`src/rtl/adc_sample_fifo_if.sv`:
```
// Sample-stream interface between the ADC capture stage, the sample FIFO and the
// downstream consumer, plus the FIFO status/overrun controls.
interface adc_sample_fifo_if #(
    parameter int unsigned DATA_W     = 12,
    parameter int unsigned DEPTH_LOG2 = 4
);
    logic [DATA_W-1:0]   in_data;
    logic                in_valid;
    logic [DATA_W-1:0]   out_data;
    logic                out_valid;
    logic                out_ready;
    logic [DEPTH_LOG2:0] count;
    logic                full;
    logic                overrun;
    logic [7:0]          overrun_cnt;
    logic                clr_overrun;

    // FIFO side
    modport slave (
        input  in_data, in_valid, out_ready, clr_overrun,
        output out_data, out_valid, count, full, overrun, overrun_cnt
    );

    // Producer/consumer side
    modport master (
        output in_data, in_valid, out_ready, clr_overrun,
        input  out_data, out_valid, count, full, overrun, overrun_cnt
    );
endinterface

```
`src/rtl/adc_sample_fifo.sv`:
```
// First-word-fall-through sample FIFO: converts offset-binary ADC codes to two's
// complement on write, buffers them, and counts samples dropped on overrun.
module adc_sample_fifo #(
    parameter int unsigned DATA_W     = 12,
    parameter int unsigned DEPTH_LOG2 = 4
) (
    input  logic            CLK,
    input  logic            RST,
    adc_sample_fifo_if.slave bus
);
    localparam int unsigned DEPTH = 1 << DEPTH_LOG2;
    localparam int unsigned PTR_W = DEPTH_LOG2;
    localparam int unsigned CNT_W = DEPTH_LOG2 + 1;
    localparam int unsigned OVR_W = 8;

    logic [DATA_W-1:0] mem_q [DEPTH];
    logic [PTR_W-1:0]  wr_ptr_q, wr_ptr_d;
    logic [PTR_W-1:0]  rd_ptr_q, rd_ptr_d;
    logic [CNT_W-1:0]  count_q, count_d;
    logic              out_valid_q, out_valid_d;
    logic              full_q, full_d;
    logic              overrun_q, overrun_d;
    logic [OVR_W-1:0]  ovr_cnt_q, ovr_cnt_d;

    logic              pop_c, push_c, drop_c;
    logic [DATA_W-1:0] wr_word_c;

    // Handshake qualification and next-state computation
    always_comb begin
        pop_c       = out_valid_q & bus.out_ready;
        push_c      = bus.in_valid & (~full_q | pop_c);
        drop_c      = bus.in_valid & full_q & ~pop_c;
        wr_word_c   = {~bus.in_data[DATA_W-1], bus.in_data[DATA_W-2:0]};

        wr_ptr_d    = wr_ptr_q;
        rd_ptr_d    = rd_ptr_q;
        count_d     = count_q;
        overrun_d   = overrun_q;
        ovr_cnt_d   = ovr_cnt_q;

        if (push_c) wr_ptr_d = wr_ptr_q + PTR_W'(1);
        if (pop_c)  rd_ptr_d = rd_ptr_q + PTR_W'(1);

        unique case ({push_c, pop_c})
            2'b10:   count_d = count_q + CNT_W'(1);
            2'b01:   count_d = count_q - CNT_W'(1);
            default: count_d = count_q;
        endcase

        // A drop in the clearing cycle restarts the tally at one
        if (bus.clr_overrun) begin
            overrun_d = drop_c;
            ovr_cnt_d = drop_c ? OVR_W'(1) : '0;
        end else if (drop_c) begin
            overrun_d = 1'b1;
            if (ovr_cnt_q != {OVR_W{1'b1}}) ovr_cnt_d = ovr_cnt_q + OVR_W'(1);
        end

        out_valid_d = (count_d != '0);
        full_d      = (count_d == CNT_W'(DEPTH));
    end

    always_ff @(posedge CLK) begin
        if (RST) begin
            wr_ptr_q    <= '0;
            rd_ptr_q    <= '0;
            count_q     <= '0;
            out_valid_q <= 1'b0;
            full_q      <= 1'b0;
            overrun_q   <= 1'b0;
            ovr_cnt_q   <= '0;
        end else begin
            wr_ptr_q    <= wr_ptr_d;
            rd_ptr_q    <= rd_ptr_d;
            count_q     <= count_d;
            out_valid_q <= out_valid_d;
            full_q      <= full_d;
            overrun_q   <= overrun_d;
            ovr_cnt_q   <= ovr_cnt_d;
        end
    end

    // Storage is not reset; a write during reset lands outside the live window
    always_ff @(posedge CLK) begin
        if (push_c) mem_q[wr_ptr_q] <= wr_word_c;
    end

    assign bus.out_data    = mem_q[rd_ptr_q];
    assign bus.out_valid   = out_valid_q;
    assign bus.count       = count_q;
    assign bus.full        = full_q;
    assign bus.overrun     = overrun_q;
    assign bus.overrun_cnt = ovr_cnt_q;
endmodule

```
`src/flat_wrapper.sv`:
```
// flat-port wrapper written by rule: the top's interface ports become plain ports
module adc_sample_fifo_flat 
#(
    parameter int unsigned DATA_W     = 12,
    parameter int unsigned DEPTH_LOG2 = 4
)
  (CLK, RST, bus_in_data, bus_in_valid, bus_out_ready, bus_clr_overrun, bus_out_data, bus_out_valid, bus_count, bus_full, bus_overrun, bus_overrun_cnt);
  adc_sample_fifo_if #(.DATA_W(DATA_W), .DEPTH_LOG2(DEPTH_LOG2)) bus_i ();
  input  logic CLK;
  input  logic RST;
  input wire logic [$bits(bus_i.in_data)-1:0] bus_in_data;
  input wire logic [$bits(bus_i.in_valid)-1:0] bus_in_valid;
  input wire logic [$bits(bus_i.out_ready)-1:0] bus_out_ready;
  input wire logic [$bits(bus_i.clr_overrun)-1:0] bus_clr_overrun;
  output wire logic [$bits(bus_i.out_data)-1:0] bus_out_data;
  output wire logic [$bits(bus_i.out_valid)-1:0] bus_out_valid;
  output wire logic [$bits(bus_i.count)-1:0] bus_count;
  output wire logic [$bits(bus_i.full)-1:0] bus_full;
  output wire logic [$bits(bus_i.overrun)-1:0] bus_overrun;
  output wire logic [$bits(bus_i.overrun_cnt)-1:0] bus_overrun_cnt;
  assign bus_i.in_data = bus_in_data;
  assign bus_i.in_valid = bus_in_valid;
  assign bus_i.out_ready = bus_out_ready;
  assign bus_i.clr_overrun = bus_clr_overrun;
  assign bus_out_data = bus_i.out_data;
  assign bus_out_valid = bus_i.out_valid;
  assign bus_count = bus_i.count;
  assign bus_full = bus_i.full;
  assign bus_overrun = bus_i.overrun;
  assign bus_overrun_cnt = bus_i.overrun_cnt;
  adc_sample_fifo #(.DATA_W(DATA_W), .DEPTH_LOG2(DEPTH_LOG2)) u_core (.CLK(CLK), .RST(RST), .bus(bus_i));
endmodule
```
`config.mk`:
```
export PLATFORM = asap7
export DESIGN_NAME = adc_sample_fifo_flat
export DESIGN_NICKNAME = d
export VERILOG_FILES = /design/src/rtl/adc_sample_fifo_if.sv /design/src/rtl/adc_sample_fifo.sv /design/src/flat_wrapper.sv
export SDC_FILE = /design/constraint.sdc
export NUM_CORES = 1
export LEC_CHECK = 0
export ABC_AREA = 1
export BUFFER_PORTS_ARGS = -buffer_cell BUFx2_ASAP7_75t_R
export CORE_ASPECT_RATIO = 0.7
export CORE_MARGIN = 0.75
export CORE_UTILIZATION = 35
export CORNER = TC
export DETAILED_ROUTE_END_ITERATION = 8
export SKIP_LAST_GASP = 1
export SYNTH_ARGS = -nofsm -noshare
export SYNTH_HDL_FRONTEND = slang
export SYNTH_SLANG_ARGS = --single-unit
```
`constraint.sdc`:
```
# times in ps, capacitances in fF
create_clock -name CLK -period 810 [get_ports CLK]
set_input_delay 121.5 -clock CLK [delete_from_list [all_inputs] [get_ports CLK]]
set_output_delay 121.5 -clock CLK [all_outputs]
set_load 1 [all_outputs]
```
Word level (Yosys, flattened, before mapping)
Memory sizes are Yosys's and may differ from the RTL's. A register that Yosys moved wholly into a read port is not among the register bits.
Index checks and enable logic that the tools add are counted.
W data, S select, Z words.

storage, ports and cells
  memory bits (writable) = 192
  register bits = 24
  input port bits = 17
  memories = 1
  output and inout port bits = 28
  word-level logic and storage cells = 40

operators by class
  reductions and logical operators = 4
  multiplexer cells = 11
  add/subtract/negate cells = 5
  bitwise logic cells = 8
  equal/unequal tests = 4

memories
  name          words  width  rd ports  clocked after Yosys merged registers in  wr ports  line                   RTL
  u_core.mem_q  16     12     1         1                                        1         adc_sample_fifo.sv:16  logic [DATA_W-1:0] mem_q [DEPTH];

operators with widths
  kind                   count
  $mux W8                3
  $pmux W5 S2            1
  $add A4 B1 Y4 const B  2
  $add A8 B1 Y8 const B  1
  $mux W4                2
  $ne A8 B8 Y1 const B   1
  $add A5 B1 Y5 const B  1
  $eq A5 B5 Y1 const B   1
  $mux W1                5
  $reduce_bool A5 Y1     1
  $sub A5 B1 Y5 const B  1
  $and A1 B1 Y1          4
  $reduce_bool A2 Y1     2
  $not A1 Y1             3
  $eq A2 B1 Y1 const B   1
  $eq A2 B2 Y1 const B   1
  $reduce_and A2 Y1      1
  $or A1 B1 Y1           1

Logic depth before layout (Yosys ltp)
Gate-level depths: netlist (run 1).

  depth in word-level cells = 6
  gate-level depth with buffers = 10
  gate-level depth less buffers = 10

Worst setup path after synthesis (run 1)
Ideal clock, no wire load.

  kind = flip-flop to output port
  start point = reg (tool-made name)
  end point = out bus_out_data[8]
  cell stages (with the launch flop) = 9
  arrival time = 237.3 ps
  buffers on the path = 3
  data required time = 688.5 ps
  path slack = 451.2 ps
  cells stage by stage = DFFHQNx1 BUFx2 INVx2 BUFx2 BUFx2 AO21x1 AND3x1 NOR2x1 AO22x1

RTL lines
  element    line                RTL
  to (decl)  flat_wrapper.sv:15  output wire logic [$bits(bus_i.out_data)-1:0] bus_out_data;

==> metrics.yaml, run 1 <==
status: "finished, final reports clean"
cp_cell_sequence: "INVx3 -> BUFx6f -> AO21x1 -> AO21x1 -> AND3x1 -> NOR2x1 -> AO22x1 -> BUFx2"
gp_congestion: 0.534
period_share: 0.837
grt_max_degree: 59
antennaDiodeCount: 0
cts_sinks: 220
grt_pass1_wl_um: 4670
drc_errors: 0
yosys_warnings: 1
powerDensity_nw_per_um2: 5410
arrival_ps: 556
critPathBufInv: 3
grt_overflow: 0
fill_cells: 1961
synthXorXnorAreaFrac: 0.00425
synth_compound_area_frac: 0.285
crit_required_ps: 689
fin_worst_skew_ps: 7.06
power.static_leakage_uw: 0.139
clockBufferDepth: 3
endpoint_kind: "primary output"
ys_seq_area_frac: 0.425
crit_top_cell: "AO21x1"
tightest_slew_ps: 265
first_pass_iters: 3
worstPathMaxFanout: 51
synth_simple_gate_area_frac: 0.209
layout.area.seq_um2: 64.2
clock_latency_ps: 81
cts_setup_buffers: 0
core_area_um2: 428
first_iter_violations: 185
cts_htree_levels: 1
irDropWorstVdd_mv: 2.04
crit_type: "flop to primary output"
path_clk_slew_ps: 16
rsz0062_at_grt: "no"
synth-seq-cells: 220
fin_setup_tns_ps: 0
synth_cells: 1151
start_util: 0.352
slowest_stage: "DFFHQNx3"
cts_buffers: 14
synth_cell_types: 32
synth_nets: 1169
ant_nets: 0
avgSynthCellArea_um2: 0.131
synthAdderAreaFrac: 0.00135
multi_input_comb_area_um2: 75.4
vias: 9541
rows: 64
post_drt_wl_per_cell_um: 2.41
min_period_ps: 678
fp.dieW_um: 26.3
fin_nets: 1140
hold_path_class: "flop to flop"
synth_comb_area_leader: "compound AO/OA/AOI/OAI gates"
final_area_um2: 154
slew_headroom: 0.173
cts-resized-gates: 0
path_delay_family: "buffers and inverters"
track_usage: 0.0723
wirelength_um: 3030
io_buffers: 44
cp-start-kind: "flop"
die_area_um2: 497
routed_via_density: 7.59
drv_slew: 0
grt_pass1_vias: 8644
io_pins: 45
syn_area_um2: 151
max-cap-violations: 0
drive_gt1_frac: 0.160
max_freq_mhz: 1480
fin_hold_ws_ps: 52.7
die_y_um: 18.9
report.power.total_uw: 835
slowest_delay_ps: 124
setup_viol: 0
area_growth_pct: 2.24
tritoncts: "done"
place_area_um2: 149
dp_hpwl_um: 1760
hold_violations: 0
clockRootBuffer: "BUFx8"
holdBufCountCts: 0
sequential cells by signal, summed over array words and instances, names as in the netlist, named ones only:
name / flops
u_core.bus.count: 5
u_core.bus.full: 1
u_core.bus.out_valid: 1
u_core.bus.overrun: 1
u_core.bus.overrun_cnt: 8
u_core.mem_q: 192
u_core.rd_ptr_q: 4
u_core.wr_ptr_q: 4
area by class of cell:
class	count	area share
clock buffer	20	0.0324
clock inverter	3	0.00189
inverter	44	0.0133
multi-input combinational	794	0.489
sequential	220	0.416
tap	128	0.0242
timing repair buffer	48	0.0234
where the power goes:
part	total, uW	internal (uW)	switching (uW)
Sequential	418	387	31.5
Clock	246	130	115
Combinational	171	89.2	82.0
cells by family (layout without fill, tap and decap cells):
family / count (synthesis) / after routing
DFF: 220 / 220
adders and majority gates: 1 / 1
buffers and inverters: 137 / 115
AOI/OAI and AO/OA: 447 / 447
and+or+nand+nor: 342 / 342
xor gates and xnor gates: 4 / 4
cell usage after synthesis, drive strengths merged:
| cell type | number | share of area |
|---|---|---|
| AND4 | 1 | 0.00068 |
| OAI21 | 10 | 0.0077 |
| NAND2 | 23 | 0.014 |
| NOR3 | 5 | 0.0062 |
| AO22 | 12 | 0.010 |
| AO21 | 346 | 0.21 |
| AND2 | 14 | 0.011 |
| XOR2 | 4 | 0.0043 |
| AOI21 | 66 | 0.051 |
| NAND3 | 1 | 0.0011 |
| AO32 | 1 | 0.00077 |
| DFFHQN | 220 | 0.43 |
| INV | 44 | 0.013 |
| OA21 | 11 | 0.0074 |
| OA211 | 1 | 0.00077 |
| FA | 1 | 0.0014 |
| OR3 | 26 | 0.015 |
| NOR2 | 232 | 0.13 |
| BUF | 93 | 0.062 |
| AND3 | 40 | 0.026 |
path summary, 6_finish.rpt:
check / start / endpoint / slack (ps) / depth (start not counted)
worst min-delay path: u_core.bus.overrun$_SDFFE_PP0P_ / u_core.bus.overrun$_SDFFE_PP0P_ / 53 / 1
worst max-delay path: flop / bus_out_data[0] / 132 / 8
worst max register to register: u_core.bus.out_valid$_SDFF_PP0_ / u_core.mem_q[1][3]$_DFFE_PP_ / 401 / 6
worst min register to register: u_core.bus.overrun$_SDFFE_PP0P_ / u_core.bus.overrun$_SDFFE_PP0P_ / 53 / 1
cell usage in the layout, fill, tap and decap left out, drive strengths merged, types with 14 or more instances in the layout:
cell type and instances:
OR3 26, AO21 346, NOR2 232, NAND2 23
AND3 40, DFFHQN 220, INV 47, AND2 14
AOI21 66, BUF 68
metal layers:
| metal | up-vias | share of wire | global-route usage | wire length, um |
|---|---|---|---|---|
| M5 | 0 | 0.029 | 0.0141 | 87 |
| M7 | - | 0 | 0 | 0 |
| M3 | 330 | 0.43 | 0.133 | 1320 |
| M4 | 71 | 0.054 | 0.0143 | 164 |
| M2 | 5344 | 0.48 | 0.191 | 1460 |
| M6 | 0 | 0 | 0 | 0 |
| M1 | 3796 | - | - | - |
metrics by stage:
| step | cells | setup slack [ps] | util |
|---|---|---|---|
| finish | 1257 | 132 | 0.360 |
| global route | 1257 | 119 | 0.360 |
| CTS | 1257 | 151 | 0.360 |
| detailed placement | 1234 | 240 | 0.348 |
| global placement | 1234 | 245 | 0.348 |
| floorplan | 1151 | 451 | - |
Note: power is estimated with default switching activity, not from simulation.
==> inputs of run 2 (changes only) <==
Clock period 810 ps to 576 ps, I/O delays scaled along.
==> metrics.yaml, run 2 (synthesis gave the netlist of run 1 again) <==
status: "finished, final reports clean"
gp_congestion: 0.538  # +0.92%
cts_setup_buffers: 0  # unchanged
arrival_ps: 416  # -140 ps
clock_latency_ps: 82  # about the same
fin_nets: 1148  # +0.70%
rsz0062_at_grt: "no"
slowest_delay_ps: 75  # -49 ps
min_period_ps: 503
cts_htree_levels: 1  # unchanged
wirelength_um: 3080  # +1.8%
worstPathMaxFanout: 37  # -27%
ant_nets: 0  # unchanged
grt_pass1_wl_um: 4760  # +1.8%
slowest_stage: "DFFHQNx3"
p_sw_uw: 325  # +42%
hold_path_class: "input pin to flop"
start_util: 0.352  # unchanged
grt_pass1_vias: 8718  # +0.86%
swShare: 0.277  # +0.00282
clockRootBuffer: "BUFx8"
path_clk_slew_ps: 17  # about the same
power.internal_uw: 849  # +40%
power.static_leakage_uw: 0.141  # +1.2%
crit_type: "flop to primary output"
cts_buffers: 14  # unchanged
tritoncts: "done"
area_growth_pct: 2.72
endpoint_kind: "primary output"
clockBufferDepth: 3  # unchanged
post_drt_wl_per_cell_um: 2.44  # +1.1%
antennaDiodeCount: 0  # unchanged
drv_slew: 0  # unchanged
period_share: 0.873
grt_overflow: 0  # unchanged
fp.dieW_um: 26.3  # unchanged
track_usage: 0.0739  # +0.00157
final_common_cell: "AO21x1"
io_buffers: 44  # unchanged
dp_hpwl_um: 1810  # +2.7%
cts_sinks: 220  # unchanged
hold_violations: 0  # unchanged
cts-resized-gates: 0  # unchanged
report.power.total_uw: 1170  # +41%
fin_setup_tns_ps: 0  # unchanged
slew_headroom: 0.312  # +0.139
powerDensity_nw_per_um2: 7570  # +40%
final_area_um2: 155  # +0.47%
fin_worst_skew_ps: 7.11  # +0.0497 ps
die_y_um: 18.9  # unchanged
routed_via_density: 7.69  # +1.3%
comb_power_share: 0.210  # +0.005
max-cap-violations: 0  # unchanged
tightest_slew_ps: 220  # -44.5 ps
die_area_um2: 497  # unchanged
drc_errors: 0  # unchanged
crit_required_ps: 490  # -199 ps
io_pins: 45  # unchanged
p_seq_frac: 0.498  # -0.003
largest_reg_flops: 192  # unchanged
grt_max_degree: 97  # +64%
cp-start-kind: "flop"
top_register: "u_core.mem_q"
drive_gt1_frac: 0.166  # +0.00591
first_pass_iters: 4  # +1
cp_cell_sequence: "INVx3 -> BUFx6f -> AO21x1 -> AO21x1 -> AND3x1 -> NOR2x1 -> AO22x1 -> BUFx2"
crit_top_cell: "AO21x1"
rows: 64  # unchanged
max_freq_mhz: 1990
core_area_um2: 428  # unchanged
irDropWorstVdd_mv: 2.22  # +8.9%
vias: 9723  # +1.9%
holdBufCountCts: 0  # unchanged
first_iter_violations: 226  # +22%
final_cell_mix: "AO21x1 (282), NOR2x1 (231), DFFHQNx1 (218)"
setup_viol: 0  # unchanged
power_frac_clock: 0.292  # -0.002
place_area_um2: 150  # +0.55%
## run 2: changes by cell type in the layout (fill, tap and decap cells not counted), sizes merged
cell,previous run,this run
BUF,68,75
INV,47,48
## run 2: cell type report
class	count	area [um2]
clock buffers	19	4.84
clock inverters	4	0.365
fillers	1950	273
inverters	44	2.06
multi-input cells	794	75.4
flip-flops and latches	220	64.2
well taps	128	3.73
repair buffers	56	4.43
## run 2: stage by stage
| stage | std cells | utilization | hold slack (ps) | setup WS [ps] |
|---|---|---|---|---|
| 6_report | 1265 | 0.362 | 25.1 | 73.1 |
| 5_1_grt | 1265 | 0.362 | 22.0 | 54.1 |
| 4_1_cts | 1265 | 0.362 | 23.4 | 70.4 |
| 3_5_place_dp | 1242 | 0.350 | 53.7 | 161 |
| 3_3_place_gp | 1242 | 0.350 | 52.8 | 159 |
| 2_1_floorplan | 1151 | - | 51.3 | 252 |
## run 2: power by group through the flow
stage / combinational, uW / clock, uW / sequential [uW]
floorplan: 217 / 0 / 595
global placement: 246 / 0 / 599
detailed placement: 247 / 0 / 599
CTS: 248 / 347 / 585
global route: 261 / 360 / 586
finish: 247 / 343 / 584
## run 2: path summary, 6_finish.rpt
check	from	end	slack (ps)	cells past startpoint
setup / recovery	flop	bus_out_data[5]	73	8
hold / removal	RST	u_core.bus.count[3]$_SDFF_PP0_	25	2
hold reg to reg	u_core.bus.overrun_cnt[6]$_SDFFE_PP0P_	u_core.bus.overrun_cnt[6]$_SDFFE_PP0P_	53	1
setup reg to reg	u_core.bus.out_valid$_SDFF_PP0_	u_core.mem_q[1][3]$_DFFE_PP_	190	6
## run 2: worst max-delay path, delay by kind of cell (launching register included)
kind | cells | cell delay (ps)
AND/OR/NAND/NOR | 2 | 37
buffers and inverters | 3 | 131
AO/OA/AOI/OAI | 3 | 78
flip-flops | 1 | 75
## run 2: layer usage
metal | vias to the layer above | wire length [um] | GRT usage | share of wire
M3 | 397 | 1390 | 0.137 | 0.45
M2 | 5452 | 1400 | 0.191 | 0.45
M1 | 3812 | - | - | -
M4 | 62 | 222 | 0.0183 | 0.072
M6 | 0 | 0 | 0 | 0
M7 | - | 0 | 0 | 0
M5 | 0 | 71 | 0.0126 | 0.023
==> inputs of run 3 (changes only) <==
Settings changed: PLACE_DENSITY_LB_ADDON from default to 0.05.
==> metrics.yaml, run 3 (synthesis gave the netlist of run 1 again) <==
hp-start: "RST"
cts_setup_buffers: 0  # unchanged
cts_htree_levels: 1  # unchanged
path_clk_slew_ps: 16  # about the same
largest_reg_flops: 192  # unchanged
post_drt_wl_per_cell_um: 2.79  # +14%
io_buffers: 44  # unchanged
hold_violations: 0  # unchanged
grt_max_degree: 97  # unchanged
drv_slew: 0  # unchanged
period_share: 0.865  # -0.00839
max_freq_mhz: 2010  # +0.97%
track_usage: 0.0837  # +0.00986
grt_pass1_vias: 8586  # -1.5%
gp_congestion: 0.532  # -1.2%
top_register: "u_core.mem_q"
tightest_slew_ps: 219  # -0.786 ps
antennaDiodeCount: 0  # unchanged
r2r-end: "u_core.mem_q[9][6]$_DFFE_PP_"
fin_nets: 1148  # unchanged
power.static_leakage_uw: 0.141  # +0.12%
powerDensity_nw_per_um2: 7610  # +0.51%
ant_nets: 0  # unchanged
worstPathMaxFanout: 96  # +160%
start_util: 0.352  # unchanged
crit_type: "flop to primary output"
place_area_um2: 150  # unchanged
min_to: "u_core.bus.count[3]$_SDFF_PP0_"
slew_headroom: 0.315  # +0.00246
setup_viol: 0  # unchanged
final_cell_mix: "AO21x1 (282), NOR2x1 (231), DFFHQNx1 (218)"
drive_gt1_frac: 0.166  # unchanged
clock_latency_ps: 82  # about the same
clockRootBuffer: "BUFx8"
wl_m3_um: 1560  # +13%
final_area_um2: 155  # about the same
cts-resized-gates: 0  # unchanged
endpoint_kind: "primary output"
irDropWorstVdd_mv: 2.20  # -0.99%
grt_pass1_wl_um: 5150  # +8.2%
io_pins: 45  # unchanged
first_pass_iters: 3  # -1
dp_hpwl_um: 2080  # +15%
fin_worst_skew_ps: 7.16  # +0.0457 ps
min_path_cells: 2  # unchanged
hold_path_class: "input pin to flop"
m4_length_um: 163  # -27%
arrival_ps: 412  # -5 ps
drc_errors: 0  # unchanged
tritoncts: "done"
cts_sinks: 220  # unchanged
status: "finished, final reports clean"
max-cap-violations: 0  # unchanged
holdBufCountCts: 0  # unchanged
min_period_ps: 498  # -4.83 ps
fin_setup_tns_ps: 0  # unchanged
r2r_setup_slack_ps: 191  # about the same
m2Wirelength_um: 1720  # +23%
first_iter_violations: 129  # -43%
fp.dieW_um: 26.3  # unchanged
area_growth_pct: 2.76  # about the same
crit_required_ps: 490  # about the same
timing.rr.start: "u_core.bus.out_valid$_SDFF_PP0_"
die_area_um2: 497  # unchanged
fin_hold_ws_ps: 26.0  # +0.910 ps
cts_buffers: 14  # unchanged
core_area_um2: 428  # unchanged
rows: 64  # unchanged
vias: 9706  # -0.17%
rr_worst_depth: 6  # unchanged
cp-start-kind: "flop"
rsz0062_at_grt: "no"
die_y_um: 18.9  # unchanged
wirelength_um: 3520  # +14%
grt_overflow: 0  # unchanged
routed_via_density: 7.67  # -0.17%
clockBufferDepth: 3  # unchanged
final_common_cell: "AO21x1"
-- run 3: cell count changes in the layout (fill, tap and decap cells not counted) --
cell    previous run  this run
BUFx10             1         2
INVx3              5         6
INVx5              1         0
INVx6              1         0
-- run 3: final cells by class --
type | instances | area [um2]
Clock inverter | 3 | 0.219
Clock buffer | 20 | 5.04
Sequential cell | 220 | 64.2
Inverter | 44 | 2.06
Timing Repair Buffer | 56 | 4.43
Fill cell | 2017 | 273
Multi-Input combinational cell | 794 | 75.4
Tap cell | 128 | 3.73
-- run 3: worst max path at each step --
stage                        from                            to  slack, ps
global placement    bus_out_ready  u_core.mem_q[9][6]$_DFFE_PP_        161
CTS                          flop               bus_out_data[8]         74
detailed placement  bus_out_ready  u_core.mem_q[9][6]$_DFFE_PP_        157
finish                       flop               bus_out_data[3]         78
floorplan                    flop               bus_out_data[8]        252
global route                 flop               bus_out_data[8]         57
-- run 3: per-stage QoR --
stage | cells | worst slack (ps) | total power (uW) | utilization
after global routing | 1265 | 57.2 | 1220 | 0.362
final | 1265 | 77.9 | 1180 | 0.362
after floorplan | 1151 | 252 | 812 | -
after detailed placement | 1242 | 157 | 849 | 0.350
after CTS | 1265 | 74.4 | 1190 | 0.362
after global placement | 1242 | 161 | 850 | 0.350
-- run 3: routing by layer --
metal / global-route usage / up-vias / part of all wire
M1: - / 3812 / -
M2: 0.223 / 5522 / 0.49
M6: 0 / 0 / 0
M4: 0.0182 / 64 / 0.046
M5: 0.0130 / 0 / 0.022
M3: 0.154 / 308 / 0.44
M7: 0 / - / 0
-- run 3: report_power, final --
group	switching (uW)	total [uW]	internal, uW
sequential	40.5	584	544
combinational	122	247	126
clock	164	348	184
total	326	1180	854
-- run 3: worst max-delay path: stages (launching register included) --
cell and delay, ps:
DFFHQNx3 68, BUFx6f 57, AO21x1 41, AO21x1 17
AND3x1 27, NOR2x1 12, AO22x1 37, BUFx2 23
